This design was run with modified .lib files in place of the original ASAP7 PDK's. Gate delays, capacitances and power were changed (see the excerpt below), so these are not the results of the original ASAP7. The PDK's .lef, .gds and wire RC files are unchanged.

`src/rtl/counter_gate_ctrl_if.sv`:
```
// Handshake and counter-side bundle between the gate controller and its neighbours.
// master = controller view; slave = counter/consumer/stimulus view.
interface counter_gate_ctrl_if;
  logic        start;
  logic        event_in;
  logic        cnt_enable;
  logic        cnt_clear_overflow;
  logic [31:0] cnt_count;
  logic        cnt_overflow;
  logic        busy;
  logic [31:0] result;
  logic        result_wrapped;
  logic        result_valid;
  logic        result_ready;

  modport master (
    input  start, event_in, cnt_count, cnt_overflow, result_ready,
    output cnt_enable, cnt_clear_overflow, busy, result, result_wrapped, result_valid
  );

  modport slave (
    output start, event_in, cnt_count, cnt_overflow, result_ready,
    input  cnt_enable, cnt_clear_overflow, busy, result, result_wrapped, result_valid
  );
endinterface

```
`src/rtl/counter_gate_ctrl.sv`:
```
// Opens a GATE_CYCLES-long counting window on a free-running event counter and reports
// the number of events seen in it as a start/end snapshot difference.
module counter_gate_ctrl #(
  parameter logic [31:0] GATE_CYCLES = 32'd1000,
  parameter bit          CONTINUOUS  = 1'b0
) (
  input logic                 clk_in,
  input logic                 reset,
  counter_gate_ctrl_if.master bus
);

  localparam logic [2:0] S_IDLE   = 3'd0;
  localparam logic [2:0] S_ARM    = 3'd1;
  localparam logic [2:0] S_GATE   = 3'd2;
  localparam logic [2:0] S_SETTLE = 3'd3;
  localparam logic [2:0] S_RESULT = 3'd4;

  generate
    if (GATE_CYCLES == 32'd0) begin : g_bad_gate_cycles
      $error("counter_gate_ctrl: GATE_CYCLES must be >= 1");
    end
  endgenerate

  logic [2:0]  r_state;
  logic [31:0] r_gate_cnt;
  logic [31:0] r_count_start;
  logic [31:0] r_result;
  logic        r_wrapped;
  logic        r_valid;
  logic        w_gate_open;
  logic        w_gate_last;

  assign w_gate_open = (r_state == S_GATE);
  assign w_gate_last = (r_gate_cnt == GATE_CYCLES - 32'd1);

  // Qualified by reset so the counter's own reset branch (taken only when enable=0) wins.
  assign bus.cnt_enable         = bus.event_in & w_gate_open & reset;
  assign bus.cnt_clear_overflow = (r_state == S_ARM) & reset;
  assign bus.busy               = (r_state != S_IDLE);
  assign bus.result             = r_result;
  assign bus.result_wrapped     = r_wrapped;
  assign bus.result_valid       = r_valid;

  always_ff @(posedge clk_in) begin
    if (!reset) begin
      r_state       <= S_IDLE;
      r_gate_cnt    <= 32'd0;
      r_count_start <= 32'd0;
      r_result      <= 32'd0;
      r_wrapped     <= 1'b0;
      r_valid       <= 1'b0;
    end else begin
      case (r_state)
        S_IDLE: begin
          if (bus.start) begin
            r_state <= S_ARM;
          end
        end
        S_ARM: begin
          r_count_start <= bus.cnt_count;
          r_gate_cnt    <= 32'd0;
          r_state       <= S_GATE;
        end
        S_GATE: begin
          if (w_gate_last) begin
            r_state <= S_SETTLE;
          end else begin
            r_gate_cnt <= r_gate_cnt + 32'd1;
          end
        end
        S_SETTLE: begin
          // Modular difference stays exact across a counter wrap (N < 2^32, <=1 event/cycle).
          r_result  <= bus.cnt_count - r_count_start;
          r_wrapped <= bus.cnt_overflow;
          r_valid   <= 1'b1;
          r_state   <= S_RESULT;
        end
        S_RESULT: begin
          if (bus.result_ready) begin
            r_valid <= 1'b0;
            r_state <= CONTINUOUS ? S_ARM : S_IDLE;
          end
        end
        default: begin
          r_state <= S_IDLE;
          r_valid <= 1'b0;
        end
      endcase
    end
  end

endmodule
```
`src/flat_wrapper.sv`:
```
// flat-port wrapper written by rule: the top's interface ports become plain ports
module counter_gate_ctrl_flat 
#(
  parameter logic [31:0] GATE_CYCLES = 32'd1000,
  parameter bit          CONTINUOUS  = 1'b0
)
  (clk_in, reset, bus_start, bus_event_in, bus_cnt_count, bus_cnt_overflow, bus_result_ready, bus_cnt_enable, bus_cnt_clear_overflow, bus_busy, bus_result, bus_result_wrapped, bus_result_valid);
  counter_gate_ctrl_if bus_i ();
  input logic clk_in;
  input logic reset;
  input wire logic [$bits(bus_i.start)-1:0] bus_start;
  input wire logic [$bits(bus_i.event_in)-1:0] bus_event_in;
  input wire logic [$bits(bus_i.cnt_count)-1:0] bus_cnt_count;
  input wire logic [$bits(bus_i.cnt_overflow)-1:0] bus_cnt_overflow;
  input wire logic [$bits(bus_i.result_ready)-1:0] bus_result_ready;
  output wire logic [$bits(bus_i.cnt_enable)-1:0] bus_cnt_enable;
  output wire logic [$bits(bus_i.cnt_clear_overflow)-1:0] bus_cnt_clear_overflow;
  output wire logic [$bits(bus_i.busy)-1:0] bus_busy;
  output wire logic [$bits(bus_i.result)-1:0] bus_result;
  output wire logic [$bits(bus_i.result_wrapped)-1:0] bus_result_wrapped;
  output wire logic [$bits(bus_i.result_valid)-1:0] bus_result_valid;
  assign bus_i.start = bus_start;
  assign bus_i.event_in = bus_event_in;
  assign bus_i.cnt_count = bus_cnt_count;
  assign bus_i.cnt_overflow = bus_cnt_overflow;
  assign bus_i.result_ready = bus_result_ready;
  assign bus_cnt_enable = bus_i.cnt_enable;
  assign bus_cnt_clear_overflow = bus_i.cnt_clear_overflow;
  assign bus_busy = bus_i.busy;
  assign bus_result = bus_i.result;
  assign bus_result_wrapped = bus_i.result_wrapped;
  assign bus_result_valid = bus_i.result_valid;
  counter_gate_ctrl #(.GATE_CYCLES(GATE_CYCLES), .CONTINUOUS(CONTINUOUS)) u_core (.clk_in(clk_in), .reset(reset), .bus(bus_i));
endmodule
```
`config.mk`:
```
export PLATFORM = asap7
export DESIGN_NAME = counter_gate_ctrl_flat
export DESIGN_NICKNAME = d
export VERILOG_FILES = /design/src/rtl/counter_gate_ctrl_if.sv /design/src/rtl/counter_gate_ctrl.sv /design/src/flat_wrapper.sv
export SDC_FILE = /design/constraint.sdc
export NUM_CORES = 1
export LEC_CHECK = 0
export ABC_AREA = 1
export ABC_CLOCK_PERIOD_IN_PS = 860
export BC_NLDM_LIB_FILES = /design/modified/asap7sc7p5t_AO_RVT_FF_nldm_211120.lib /design/modified/asap7sc7p5t_INVBUF_RVT_FF_nldm_220122.lib /design/modified/asap7sc7p5t_OA_RVT_FF_nldm_211120.lib /design/modified/asap7sc7p5t_SIMPLE_RVT_FF_nldm_211120.lib /design/modified/asap7sc7p5t_SEQ_RVT_FF_nldm_220123.lib
export BUFFER_PORTS_ARGS = -buffer_cell BUFx2_ASAP7_75t_R
export CAP_MARGIN = 20
export CORE_ASPECT_RATIO = 1.75
export CORE_MARGIN = 0.5
export CORE_UTILIZATION = 66
export CORNER = BC
export CTS_BUF_LIST = BUFx16f_ASAP7_75t_R
export CTS_CLUSTER_SIZE = 14
export DETAILED_ROUTE_END_ITERATION = 8
export GPL_TIMING_DRIVEN = 0
export PLACE_DENSITY = 0.89
export SYNTH_ARGS = -nofsm -noshare
export SYNTH_HDL_FRONTEND = slang
export SYNTH_SLANG_ARGS = --single-unit
```
`constraint.sdc`:
```
# times in ps, capacitances in fF
create_clock -name clk_in -period 860 [get_ports clk_in]
set_clock_uncertainty 20 [all_clocks]
set_input_delay 172 -clock clk_in [delete_from_list [all_inputs] [get_ports clk_in]]
set_output_delay 172 -clock clk_in [all_outputs]
set_load 1 [all_outputs]
```
`asap7_excerpts/config.mk`:
```
# Some lines of asap7/config.mk
# A value set with ?= is a default, which the design's own settings replace.
export DONT_USE_CELLS          = *x1p*_ASAP7* *xp*_ASAP7*
export DONT_USE_CELLS          += SDF* ICG*
export PLACE_DENSITY ?= 0.60
export MIN_ROUTING_LAYER       ?= M2
export MIN_CLK_ROUTING_LAYER   ?= M4
export MAX_ROUTING_LAYER       ?= M7
```
`asap7_excerpts/tech.lef`:
```
# Some lines of asap7/lef/asap7_tech_1x_201209.lef
LAYER M2
  TYPE ROUTING ;
  DIRECTION HORIZONTAL ;
  WIDTH 0.018 ;
  PITCH 0.045 0.036 ;
END M2
LAYER M3
  TYPE ROUTING ;
  DIRECTION VERTICAL ;
  PITCH 0.036 ;
  WIDTH 0.018 ;
END M3
LAYER M4
  TYPE ROUTING ;
  DIRECTION HORIZONTAL ;
  PITCH 0.048 ;
  WIDTH 0.024 ;
END M4
LAYER M5
  TYPE ROUTING ;
  DIRECTION VERTICAL ;
  PITCH 0.048 ;
  WIDTH 0.024 ;
END M5
LAYER M6
  TYPE ROUTING ;
  DIRECTION HORIZONTAL ;
  PITCH 0.064 ;
  WIDTH 0.032 ;
END M6
LAYER M7
  TYPE ROUTING ;
  DIRECTION VERTICAL ;
  PITCH 0.064 ;
  WIDTH 0.032 ;
  TYPE ROUTING ;
  DIRECTION VERTICAL ;
END M7
# Some lines of asap7/lef/asap7sc7p5t_28_R_1x_220121a.lef
SITE asap7sc7p5t
  CLASS CORE ;
  SIZE 0.054 BY 0.270 ;
END asap7sc7p5t
```
`asap7_excerpts/setRC.tcl`:
```
# Some lines of asap7/setRC.tcl
# Resistance in kohm and capacitance in fF, per um of wire. Final timing uses extracted values instead.
set_layer_rc -layer M2 -resistance 4.62311E-02 -capacitance 1.84542E-01
set_layer_rc -layer M3 -resistance 3.63251E-02 -capacitance 1.53955E-01
set_layer_rc -layer M4 -resistance 2.03083E-02 -capacitance 1.89434E-01
set_layer_rc -layer M5 -resistance 1.93005E-02 -capacitance 1.71593E-01
set_layer_rc -layer M6 -resistance 1.18619E-02 -capacitance 1.76146E-01
set_layer_rc -layer M7 -resistance 1.25311E-02 -capacitance 1.47030E-01
set_wire_rc -signal -resistance 3.23151E-02 -capacitance 1.73323E-01
set_wire_rc -clock -resistance 5.13971E-02 -capacitance 1.44549E-01
```
`asap7_excerpts/modified/cells.lib`:
```
/* modified .lib (not the original values) */
/* Excerpt of the modified library that the flow read. It holds, for a selection of cell families,
   the type with the most total area after synthesis of run 1. It also covers part of the worst
   setup path after synthesis of run 1. Some of that path's arcs have their delay table, with only
   the index points near the path's slews and loads. The other tables are samples, cut to their
   first index points. Units and nominal conditions, the same in each file, are given once. Other
   cells, attributes and tables are omitted. */
/* /design/modified/asap7sc7p5t_AO_RVT_FF_nldm_211120.lib (modified) */
library (asap7sc7p5t_AO_RVT_FF_nldm_211120) {
  delay_model : table_lookup;
  capacitive_load_unit (1,ff);
  leakage_power_unit : "1pW";
  time_unit : "1ps";
  voltage_unit : "1V";
  nom_voltage : 0.77;
  lu_table_template (delay_template_7x7_x1) {
    variable_1 : input_net_transition;
    variable_2 : total_output_net_capacitance;
  }
  cell (AO22x1_ASAP7_75t_R) {
    area : 0.13122;
    leakage_power () {
      value : 45.2829;
    }
    pin (Y) {
      direction : output;
      function : "(A1 * A2) + (B1 * B2)";
      timing () {
        related_pin : "A1";
        timing_sense : positive_unate;
        timing_type : combinational;
        cell_rise (delay_template_7x7_x1) {
          index_1 ("5, 10");
          index_2 ("0.72, 1.44");
          values ( \
            "25.1037, 29.118", \
            "26.6592, 30.6682" \
          );
        }
      }
    }
    pin (A1) {
      direction : input;
      capacitance : 0.348702;
    }
    pin (A2) {
      direction : input;
      capacitance : 0.378918;
    }
    pin (B1) {
      direction : input;
      capacitance : 0.369168;
    }
    pin (B2) {
      direction : input;
      capacitance : 0.391548;
    }
  }
}
/* /design/modified/asap7sc7p5t_INVBUF_RVT_FF_nldm_220122.lib (modified) */
library (asap7sc7p5t_INVBUF_RVT_FF_nldm_211120) {
  lu_table_template (delay_template_7x7_x1) {
    variable_1 : input_net_transition;
    variable_2 : total_output_net_capacitance;
  }
  cell (BUFx2_ASAP7_75t_R) {
    area : 0.0729;
    leakage_power () {
      value : 83.4995;
    }
    pin (Y) {
      direction : output;
      function : "A";
      timing () {
        related_pin : "A";
        timing_sense : positive_unate;
        timing_type : combinational;
        cell_fall (delay_template_7x7_x1) {
          index_1 ("20, 40");
          index_2 ("2.88, 5.76");
          values ( \
            "17.1187, 20.3014", \
            "21.2212, 24.5124" \
          );
        }
      }
    }
    pin (A) {
      direction : input;
      capacitance : 0.519338;
    }
  }
  cell (INVx1_ASAP7_75t_R) {
    area : 0.04374;
    leakage_power () {
      value : 37.5086;
    }
    pin (Y) {
      direction : output;
      function : "!A";
      timing () {
        related_pin : "A";
        timing_sense : negative_unate;
        timing_type : combinational;
        cell_rise (delay_template_7x7_x1) {
          index_1 ("5, 10");
          index_2 ("2.88, 5.76, 11.52");
          values ( \
            "14.0014, 23.6785, 43.0221", \
            "16.1129, 25.8404, 45.145" \
          );
        }
      }
    }
    pin (A) {
      direction : input;
      capacitance : 0.731576;
    }
  }
}
/* /design/modified/asap7sc7p5t_OA_RVT_FF_nldm_211120.lib (modified) */
library (asap7sc7p5t_OA_RVT_FF_nldm_211120) {
  lu_table_template (delay_template_7x7_x1) {
    variable_1 : input_net_transition;
    variable_2 : total_output_net_capacitance;
  }
  power_lut_template (power_template_7x7_x1) {
    variable_1 : input_transition_time;
    variable_2 : total_output_net_capacitance;
  }
  cell (OAI21x1_ASAP7_75t_R) {
    area : 0.11664;
    leakage_power () {
      value : 57.692;
    }
    pin (Y) {
      direction : output;
      function : "(!A1 * !A2) + (!B)";
      timing () {
        related_pin : "A1";
        timing_sense : negative_unate;
        timing_type : combinational;
        cell_rise (delay_template_7x7_x1) {
          index_1 ("5, 10");
          index_2 ("0.72, 1.44");
          values ( \
            "9.45388, 11.8296", \
            "11.3206, 13.6591" \
          );
        }
      }
      internal_power () {
        related_pin : "B";
        when : "(!A1 * A2)";
        rise_power (power_template_7x7_x1) {
          index_1 ("5, 10");
          index_2 ("0.72, 1.44, 2.88");
          values ( \
            "0.403498, 0.4113, 0.422151", \
            "0.39415, 0.398858, 0.408806" \
          );
        }
      }
    }
    pin (A1) {
      direction : input;
      capacitance : 0.892231;
    }
    pin (A2) {
      direction : input;
      capacitance : 0.776822;
    }
    pin (B) {
      direction : input;
      capacitance : 0.992801;
    }
  }
}
/* /design/modified/asap7sc7p5t_SIMPLE_RVT_FF_nldm_211120.lib (modified) */
library (asap7sc7p5t_SIMPLE_RVT_FF_nldm_250407) {
  lu_table_template (delay_template_7x7) {
    variable_1 : input_net_transition;
    variable_2 : total_output_net_capacitance;
  }
  power_lut_template (power_template_7x7) {
    variable_1 : input_transition_time;
    variable_2 : total_output_net_capacitance;
  }
  cell (AND3x1_ASAP7_75t_R) {
    area : 0.08748;
    cell_leakage_power : 70.9305;
    leakage_power () {
      value : 70.9305;
    }
    pin (Y) {
      direction : output;
      function : "(A * B * C)";
      timing () {
        related_pin : "A";
        timing_sense : positive_unate;
        timing_type : combinational;
        cell_rise (delay_template_7x7) {
          index_1 ("5, 10, 20");
          index_2 ("0.72, 1.44");
          values ( \
            "25.174, 29.2654", \
            "27.1809, 31.2496", \
            "31.1592, 35.2492" \
          );
        }
      }
    }
    pin (A) {
      direction : input;
      capacitance : 0.58799;
    }
    pin (B) {
      direction : input;
      capacitance : 0.551202;
    }
    pin (C) {
      direction : input;
      capacitance : 0.580875;
    }
  }
  cell (FAx1_ASAP7_75t_R) {
    area : 0.20412;
    cell_leakage_power : 97.4381;
    leakage_power () {
      value : 97.4381;
    }
    pin (CON) {
      direction : output;
      function : "(!A * !B) + (!A * !CI) + (!B * !CI)";
      timing () {
        related_pin : "A";
        timing_sense : negative_unate;
        timing_type : combinational;
        cell_rise (delay_template_7x7) {
          index_1 ("5, 10");
          index_2 ("0.72, 1.44");
          values ( \
            "20.7882, 26.3825", \
            "22.7926, 28.4056" \
          );
        }
      }
    }
    pin (SN) {
      direction : output;
      function : "(A * B * !CI) + (A * !B * CI) + (!A * B * CI) + (!A * !B * !CI)";
    }
    pin (A) {
      direction : input;
      capacitance : 2.16588;
    }
    pin (B) {
      direction : input;
      capacitance : 2.3765;
    }
    pin (CI) {
      direction : input;
      capacitance : 1.75037;
    }
  }
  cell (NAND2x1_ASAP7_75t_R) {
    area : 0.08748;
    cell_leakage_power : 69.3717;
    leakage_power () {
      value : 69.3717;
    }
    pin (Y) {
      direction : output;
      function : "(!A) + (!B)";
      timing () {
        related_pin : "A";
        timing_sense : negative_unate;
        timing_type : combinational;
        cell_rise (delay_template_7x7) {
          index_1 ("5, 10");
          index_2 ("0.72, 1.44, 2.88");
          values ( \
            "9.15083, 11.5135, 16.1062", \
            "11.0849, 13.4617, 18.0856" \
          );
        }
      }
      internal_power () {
        related_pin : "B";
        rise_power (power_template_7x7) {
          index_1 ("5, 10");
          index_2 ("0.72, 1.44");
          values ( \
            "0.264172, 0.288825", \
            "0.24094, 0.26233" \
          );
        }
      }
    }
    pin (A) {
      direction : input;
      capacitance : 0.906343;
    }
    pin (B) {
      direction : input;
      capacitance : 0.907662;
    }
  }
  cell (NOR2x1_ASAP7_75t_R) {
    area : 0.08748;
    cell_leakage_power : 26.1476;
    leakage_power () {
      value : 26.1476;
    }
    pin (Y) {
      direction : output;
      function : "(!A * !B)";
      timing () {
        related_pin : "A";
        timing_sense : negative_unate;
        timing_type : combinational;
        cell_fall (delay_template_7x7) {
          index_1 ("20, 40");
          index_2 ("1.44, 2.88, 5.76");
          values ( \
            "18.4044, 23.8063, 33.4276", \
            "23.7835, 30.8037, 42.2542" \
          );
        }
      }
    }
    pin (A) {
      direction : input;
      capacitance : 0.784397;
    }
    pin (B) {
      direction : input;
      capacitance : 0.795017;
    }
  }
  cell (OR4x1_ASAP7_75t_R) {
    area : 0.10206;
    cell_leakage_power : 49.1689;
    leakage_power () {
      value : 49.1689;
    }
    pin (Y) {
      direction : output;
      function : "(A) + (B) + (C) + (D)";
      timing () {
        related_pin : "A";
        timing_sense : positive_unate;
        timing_type : combinational;
        cell_rise (delay_template_7x7) {
          index_1 ("5, 10");
          index_2 ("0.72, 1.44, 2.88");
          values ( \
            "8.76012, 10.5688, 13.961", \
            "10.0118, 11.8227, 15.2247" \
          );
        }
      }
    }
    pin (A) {
      direction : input;
      capacitance : 0.486128;
    }
    pin (B) {
      direction : input;
      capacitance : 0.454097;
    }
    pin (C) {
      direction : input;
      capacitance : 0.453127;
    }
    pin (D) {
      direction : input;
      capacitance : 0.466528;
    }
  }
  cell (XOR2x2_ASAP7_75t_R) {
    area : 0.16038;
    cell_leakage_power : 187.687;
    leakage_power () {
      value : 187.687;
    }
    pin (Y) {
      direction : output;
      function : "(A * !B) + (!A * B)";
      timing () {
        related_pin : "A";
        timing_sense : non_unate;
        timing_type : combinational;
        cell_rise (delay_template_7x7) {
          index_1 ("5, 10");
          index_2 ("1.44, 2.88");
          values ( \
            "21.5932, 24.0099", \
            "22.9649, 25.3854" \
          );
        }
      }
    }
    pin (A) {
      direction : input;
      capacitance : 0.926118;
    }
    pin (B) {
      direction : input;
      capacitance : 1.00602;
    }
  }
}
/* /design/modified/asap7sc7p5t_SEQ_RVT_FF_nldm_220123.lib (modified) */
library (asap7sc7p5t_SEQ_RVT_FF_nldm_220123) {
  lu_table_template (delay_template_7x7) {
    variable_1 : input_net_transition;
    variable_2 : total_output_net_capacitance;
  }
  power_lut_template (passive_power_template_7x1) {
    variable_1 : input_transition_time;
  }
  cell (DFFHQNx1_ASAP7_75t_R) {
    area : 0.2916;
    leakage_power () {
      value : 161.247;
    }
    pin (QN) {
      direction : output;
      function : "IQN";
      timing () {
        related_pin : "CLK";
        timing_sense : non_unate;
        timing_type : rising_edge;
        cell_rise (delay_template_7x7) {
          index_1 ("5, 10, 20");
          index_2 ("0.72, 1.44, 2.88");
          values ( \
            "49.9573, 54.8876, 62.9487", \
            "52.2851, 57.1566, 65.2269", \
            "56.0797, 61.013, 69.0726" \
          );
        }
      }
    }
    pin (CLK) {
      direction : input;
      capacitance : 0.417608;
      internal_power () {
        when : "(!D * !QN)";
        fall_power (passive_power_template_7x1) {
          index_1 ("5, 10");
          values ( \
            "0.635046, 0.62992" \
          );
        }
      }
    }
    pin (D) {
      direction : input;
      capacitance : 0.49708;
    }
    ff (IQN,IQNN) {
      clocked_on : "CLK";
      next_state : "!D";
    }
  }
}
```
The following results are with the modified .lib, not the original.
# --- Use of the excerpt's cells after synthesis of run 1 ---
synth_cell_usage:
  columns: ["cell", "n", "total_area_um2"]
  rows:
  - ["DFFHQNx1", 101, 29.452]
  - ["NAND2x1", 168, 14.697]
  - ["OAI21x1", 112, 13.064]
  - ["INVx1", 228, 9.973]
  - ["XOR2x2", 61, 9.783]
  - ["NOR2x1", 69, 6.036]
  - ["AO22x1", 32, 4.199]
  - ["OR4x1", 39, 3.980]
  - ["BUFx2", 29, 2.114]
  - ["AND3x1", 7, 0.612]
  - ["FAx1", 1, 0.204]
  - ["other types (17)", 205, 21.506]
  - ["all cells", 1052, 115.619]

# --- Worst setup path after synthesis of run 1, arc by arc ---
# No wires, ideal clock.
synth_launch:
  path_kind: "input-to-output"
  input_arrival_ps: 172.0
synth_arcs:
  columns: ["cell", "pins", "edge_in_out", "input_slew_ps", "fanout", "load_cap_fF", "cell_delay_ps"]
  rows:
  - ["INVx1", "A->Y", "fall->rise", 0.0, 6, 3.37, 13.5]
  - ["NOR2x1", "A->Y", "rise->fall", 27.0, 6, 2.69, 25.5]
  - ["BUFx2", "A->Y", "fall->fall", 32.2, 10, 4.41, 21.4]
synth_capture:
  arrival_ps: 232.4
  t_required_ps: 668.0
  setup_slack_ps: 435.6

The following results are with the modified .lib, not the original.
==> results of run 1 <==
==> metal layers <==
metal | part of all wire, % | track usage, % | vias to the layer above
M5 | 3.8 | 4.34 | 0
M6 | 0 | 0 | 0
M1 | - | - | 3444
M7 | 0 | 0 | -
M2 | 29 | 23.8 | 4334
M3 | 62 | 35.1 | 316
M4 | 5.2 | 1.95 | 88
==> registers in the layout, indices dropped and copies added (netlist names) <==
signal and cells:
u_core.bus.result 32, u_core.r_gate_cnt 32, u_core.bus.result_wrapped 1, u_core.r_state 3
u_core.r_count_start 32, u_core.bus.result_valid 1
==> path summary, 6_finish.rpt <==
path / end
setup / recovery: bus_cnt_clear_overflow
hold / removal: u_core.r_gate_cnt[5]
setup reg to reg: u_core.bus.result[24]
hold reg to reg: u_core.r_gate_cnt[5]
==> cell usage after synthesis (2+ instances only) <==
cell,instances,share of area [%]
XOR2x2,61,8.5
INVx1,228,8.6
XNOR2x2,11,1.5
DFFHQNx1,101,25
OA21x2,13,1.1
OR3x1,5,0.38
AO22x1,32,3.6
NOR2x1,69,5.2
NAND2x1,168,13
INVx2,15,0.76
OAI21x1,112,11
OR4x1,39,3.4
AOI21x1,36,3.6
AND3x1,7,0.53
NAND3x1,2,0.28
NAND2x2,14,1.8
OA211x2,5,0.50
NOR2x2,10,1.3
AO21x1,47,3.6
OR5x1,5,0.50
OR2x2,37,2.8
BUFx2,29,1.8
==> cells by family after synthesis <==
kind of cell             after synthesis  synth area share [%]
AND/OR/NAND/NOR                      358                  29.1
buffers and inverters                275                  11.5
AO/OA/AOI/OAI                        245                  23.8
XOR/XNOR                              72                  9.99
flip-flops                           101                  25.5
adder cells (fa/ha/maj)                1                 0.177
==> through the flow <==
step	std cells	cell area, um^2	total power, mW
after floorplan	1052	116	0.362
after global placement	1254	125	0.392
after detailed placement	1254	125	0.394
after CTS	1270	129	0.543
after global routing	1270	129	0.558
final	1270	129	0.542
==> report_power, final <==
part           switching (mW)  internal (mW)
Clock                  0.0713         0.0789
Combinational           0.121         0.0796
Sequential             0.0139          0.177
==> final cells by class <==
class / count / area (um^2)
Tap cell: 128 / 3.73
Buffer: 31 / 2.35
Timing Repair Buffer: 74 / 5.39
Inverter: 244 / 10.9
Fill cell: 888 / 43.2
Clock inverter: 6 / 0.569
Multi-Input combinational cell: 676 / 72.9
Clock buffer: 10 / 3.21
Sequential cell: 101 / 29.5
==> worst reg2reg max path, stage delays in order, from the launching register on <==
cell      delay [ps]
DFFHQNx1          67
NOR2x2            22
FAx1              34
INVx1             23
NOR2x1            18
OAI21x1           20
NOR2x1            20
OAI21x1           19
NOR2x1            15
NOR2x1            18
XNOR2x2           23
OAI21x1            9
INVx1              9
==> impl_metrics.yaml, run 1 <==
run_status:
  status: "finished, final reports clean"
routing:
  vias: 8182
  dr_wl_m3_um: 1360
  routedWlPerCell_um: 1.73
  drtIter0Drc: 92
  m4_length_um: 114
  dr.pass1.iters: 3
  drc: 0
  routed_wl_um: 2200
  drt-m2-wl_um: 638
  drtAntennaViolNets: 0
  viasPerCell: 6.44
sta:
  setup-violations-final: 0
  max_freq_mhz: 2060
  hold_ws_ps: 52.0
  rsz0062_at_grt: "no"
  relSlewSlack_pct: 78.6
  fin_crit_sh_pct: 56.5
  finalWorstSetupSlack_ps: 374
  tns_ps: 0
  worst_slew_pin_slew_ps: 68.4
  hold_viol_final: 0
  min_period_ps: 486
  finalMaxSlewViolations: 0
logic_synthesis:
  yosysUniqueCellTypes: 28
  synth-main-ff-cell: "DFFHQNx1"
  synthCells: 1052
  synth_fp_nets: 1091
  ys_seq_elements: 101
  yosysSeqAreaShare_pct: 25.5
  netlist_area_um2: 116
  ys_warn_count: 1
  synthArstFlopShare_pct: 0
  avgSynthCellArea_um2: 0.110
final_layout:
  layout_common_cells: "228 x INVx1, 168 x NAND2x1, 112 x OAI21x1"
  layout.cells.most_common: "INVx1"
  diodes: 0
  areaGrowthSynthToFinish_pct: 11.2
  layout.nets: 1176
  post-route-util_pct: 74.9
  layout-drive-gt1-share_pct: 25.2
floorplan:
  coreArea_um2: 172
  fp.dieW_um: 11.0
  io_pins: 75
  num_rows: 64
  die_area_um2: 204
  die_h_um: 18.5
  start_util_pct: 67.3
worst_setup_path:
  cp-start-kind: "primary input"
  r2r_cells: 12
  path_depth: 5
  critPathMaxStageDelay_ps: 46
  cpMostUsedCell: "BUFx2"
  crit_type: "in2out"
  crit_fanout: 10
  crit_buf_inv: 4
  critPathSlowestCell: "NOR2x1"
  cp-end-kind: "primary output"
  cpLargestDelayFamily: "buffers and inverters"
  cp-startpoint: "reset"
  crit_chain: "BUFx2 > INVx1 > NOR2x1 > BUFx2 > BUFx2"
  r2r_start: "u_core.r_count_start[0]"
  arrival_ps: 294
  r2r_slack_ps: 527
  required_ps: 668
clocking:
  clkSlewWorstSetupHoldPaths_ps: 8
  cts_made_buffers: 9
  cts_tree: "done"
  ctsHoldBuffers: 0
  cts_resized: 0
  cts_post_setup_buffers_inserted: 0
  cts_buffer_depth: 2
  ctsHtreeMaxLevel: 3
  clk_latency_ps: 32
  cts.sinks: 101
  root_buffer: "BUFx16f"
hold_path:
  hp-start: "u_core.r_gate_cnt[5]"
  holdPathStages: 2
  hp-class: "reg2reg"
placement:
  io_buffers: 74
  place_congestion: 0.566
  hpwl_um: 1820
  place_ws_ps: 374
global_route:
  gr-total-overflow: 0
  grt_pass1_wl_um: 3610
  grt_max_degree: 20
  grt_pass1_vias: 8233
  track_usage_pct: 13.8
power_and_ir_drop:
  cellLeakagePower_nw: 77.0
  ir_worst_vdd_uv: 2010
  power.density_nw_per_um2: 4210
job:
  max_cap_viol_count: 0
Note: power is estimated with default switching activity, not from simulation.
==> run 2, diff against run 1 <==
--- a/config.mk
+++ b/config.mk
@@ -6,19 +6,19 @@
 export NUM_CORES = 1
 export LEC_CHECK = 0
 export ABC_AREA = 1
-export ABC_CLOCK_PERIOD_IN_PS = 860
+export ABC_CLOCK_PERIOD_IN_PS = 400
 export BC_NLDM_LIB_FILES = /design/modified/asap7sc7p5t_AO_RVT_FF_nldm_211120.lib /design/modified/asap7sc7p5t_INVBUF_RVT_FF_nldm_220122.lib /design/modified/asap7sc7p5t_OA_RVT_FF_nldm_211120.lib /design/modified/asap7sc7p5t_SIMPLE_RVT_FF_nldm_211120.lib /design/modified/asap7sc7p5t_SEQ_RVT_FF_nldm_220123.lib
 export BUFFER_PORTS_ARGS = -buffer_cell BUFx2_ASAP7_75t_R
 export CAP_MARGIN = 20
 export CORE_ASPECT_RATIO = 1.75
 export CORE_MARGIN = 0.5
-export CORE_UTILIZATION = 66
+export CORE_UTILIZATION = 55
 export CORNER = BC
 export CTS_BUF_LIST = BUFx16f_ASAP7_75t_R
 export CTS_CLUSTER_SIZE = 14
 export DETAILED_ROUTE_END_ITERATION = 8
 export GPL_TIMING_DRIVEN = 0
-export PLACE_DENSITY = 0.89
+export PLACE_DENSITY = 0.79
 export SYNTH_ARGS = -nofsm -noshare
 export SYNTH_HDL_FRONTEND = slang
 export SYNTH_SLANG_ARGS = --single-unit
==> constraint.sdc (replaced) <==
# times in ps, capacitances in fF
create_clock -name clk_in -period 400 [get_ports clk_in]
set_clock_uncertainty 20 [all_clocks]
set_input_delay 80 -clock clk_in [delete_from_list [all_inputs] [get_ports clk_in]]
set_output_delay 80 -clock clk_in [all_outputs]
set_load 1 [all_outputs]
The following results are with the modified .lib, not the original.
==> impl_metrics.yaml, run 2 (same netlist as run 1, synthesis figures left out) <==
global_route:
  grt.m2_usage_pct: 21.0
  use_m4_pct: 1.69
  grt_max_degree: 17
  gr-total-overflow: 0
  track_usage_pct: 11.6
  global_route.usage.m3_pct: 28.8
  grt_pass1_wl_um: 3550
  grt_pass1_vias: 7978
  top_usage_layer: "M3"
final_layout:
  n_fill_cell: 1161
  layout.nets: 1176
  multi_input_area_um2: 72.9
  layout_common_cells: "230 x INVx1, 168 x NAND2x1, 112 x OAI21x1"
  regArea_um2: 29.5
  layout-drive-gt1-share_pct: 25.0
  layout.cells.most_common: "INVx1"
  areaGrowthSynthToFinish_pct: 11.3
  diodes: 0
hold_path:
  holdPathStages: 2
  hp-start: "bus_cnt_count[23]"
  min_to: "u_core.r_count_start[23]"
  hp-class: "in2reg"
routing:
  routedWlPerCell_um: 1.70
  drc: 0
  drtIter0Drc: 96
  vias: 8029
  drtAntennaViolNets: 0
  routed_wl_um: 2180
  viasPerCell: 6.26
  dr.pass1.iters: 4
sta:
  worst_slew_pin_slew_ps: 67.5
  finalMaxSlewViolations: 0
  setup-violations-final: 0
  fin_crit_sh_pct: 89.3
  hold_ws_ps: 46.8
  tns_ps: 0
  min_period_ps: 357
  rsz0062_at_grt: "no"
  hold_viol_final: 0
  max_freq_mhz: 2800
  relSlewSlack_pct: 78.9
power_and_ir_drop:
  power.density_nw_per_um2: 8890
  finalPower_mw: 1.14
  ir_worst_vdd_uv: 5250
  cellLeakagePower_nw: 76.7
clocking:
  cts_post_setup_buffers_inserted: 0
  cts_resized: 0
  clkSlewWorstSetupHoldPaths_ps: 9
  cts_made_buffers: 9
  cts_tree: "done"
  root_buffer: "BUFx16f"
  ctsHtreeMaxLevel: 3
  cts.sinks: 101
  cts_buffer_depth: 2
  ctsHoldBuffers: 0
  clk_latency_ps: 33
floorplan:
  coreArea_um2: 206
  fp.dieW_um: 12.0
  io_pins: 75
  start_util_pct: 56.1
  die_area_um2: 241
  num_rows: 70
  die_h_um: 20.2
worst_setup_path:
  reg2reg_to: "u_core.bus.result[24]"
  r2r_slack_ps: 72
  crit_fanout: 10
  required_ps: 300
  cp-start-kind: "flip-flop"
  crit_type: "reg2out"
  r2r_start: "u_core.r_count_start[0]"
  cp-end-kind: "primary output"
  r2r_cells: 12
  arrival_ps: 257
run_status:
  status: "finished, final reports clean"
placement:
  hpwl_um: 1860
  place_congestion: 0.576
  io_buffers: 74
job:
  max_cap_viol_count: 0
-- run 2: area by class of cell --
class | instances | area share, %
well taps | 140 | 3.17
repair buffers | 74 | 4.19
clock buffers | 10 | 2.49
clock inverters | 6 | 0.283
flip-flops and latches | 101 | 22.9
plain buffers | 31 | 1.82
multi-input cells | 676 | 56.7
inverters | 244 | 8.49
-- run 2: metal layers --
metal	routed length (um)	up-vias	share of wire, %
M7	0	-	0
M6	0	0	0
M5	70	0	3.2
M4	93	70	4.3
M3	1340	248	61
M2	679	4267	31
M1	-	3444	-
-- run 2: stage by stage --
step,area [um^2],instances,setup WS (ps),utilization (%)
2_1_floorplan,116,1052,83.1,-
3_3_place_gp,125,1266,47.4,60.7
3_5_place_dp,125,1266,44.9,60.7
4_1_cts,129,1282,41.3,62.4
5_1_grt,129,1282,31.7,62.4
6_report,129,1282,43.0,62.4
-- run 2: critical path: stages, from the launching register on --
cell      delay [ps]
DFFHQNx1          65
NAND2x1           24
NOR2x1            17
INVx1             31
NOR2x1            45
BUFx2             27
BUFx2             14
-- run 2: power by group --
group	internal (mW)	total [mW]	switching (mW)
logic	0.171	0.430	0.259
clock network	0.165	0.305	0.140
registers	0.380	0.409	0.0292
-- run 2: how the worst max path moves through the flow --
stage | from | end | slack [ps]
after floorplan | bus_cnt_count[0] | u_core.bus.result[24] | 83
final | u_core.r_state[2] | bus_cnt_clear_overflow | 43
after global placement | bus_cnt_count[0] | u_core.bus.result[24] | 47
after CTS | u_core.r_state[2] | bus_cnt_clear_overflow | 41
after global routing | u_core.r_state[2] | bus_cnt_clear_overflow | 32
after detailed placement | bus_cnt_count[0] | u_core.bus.result[24] | 45
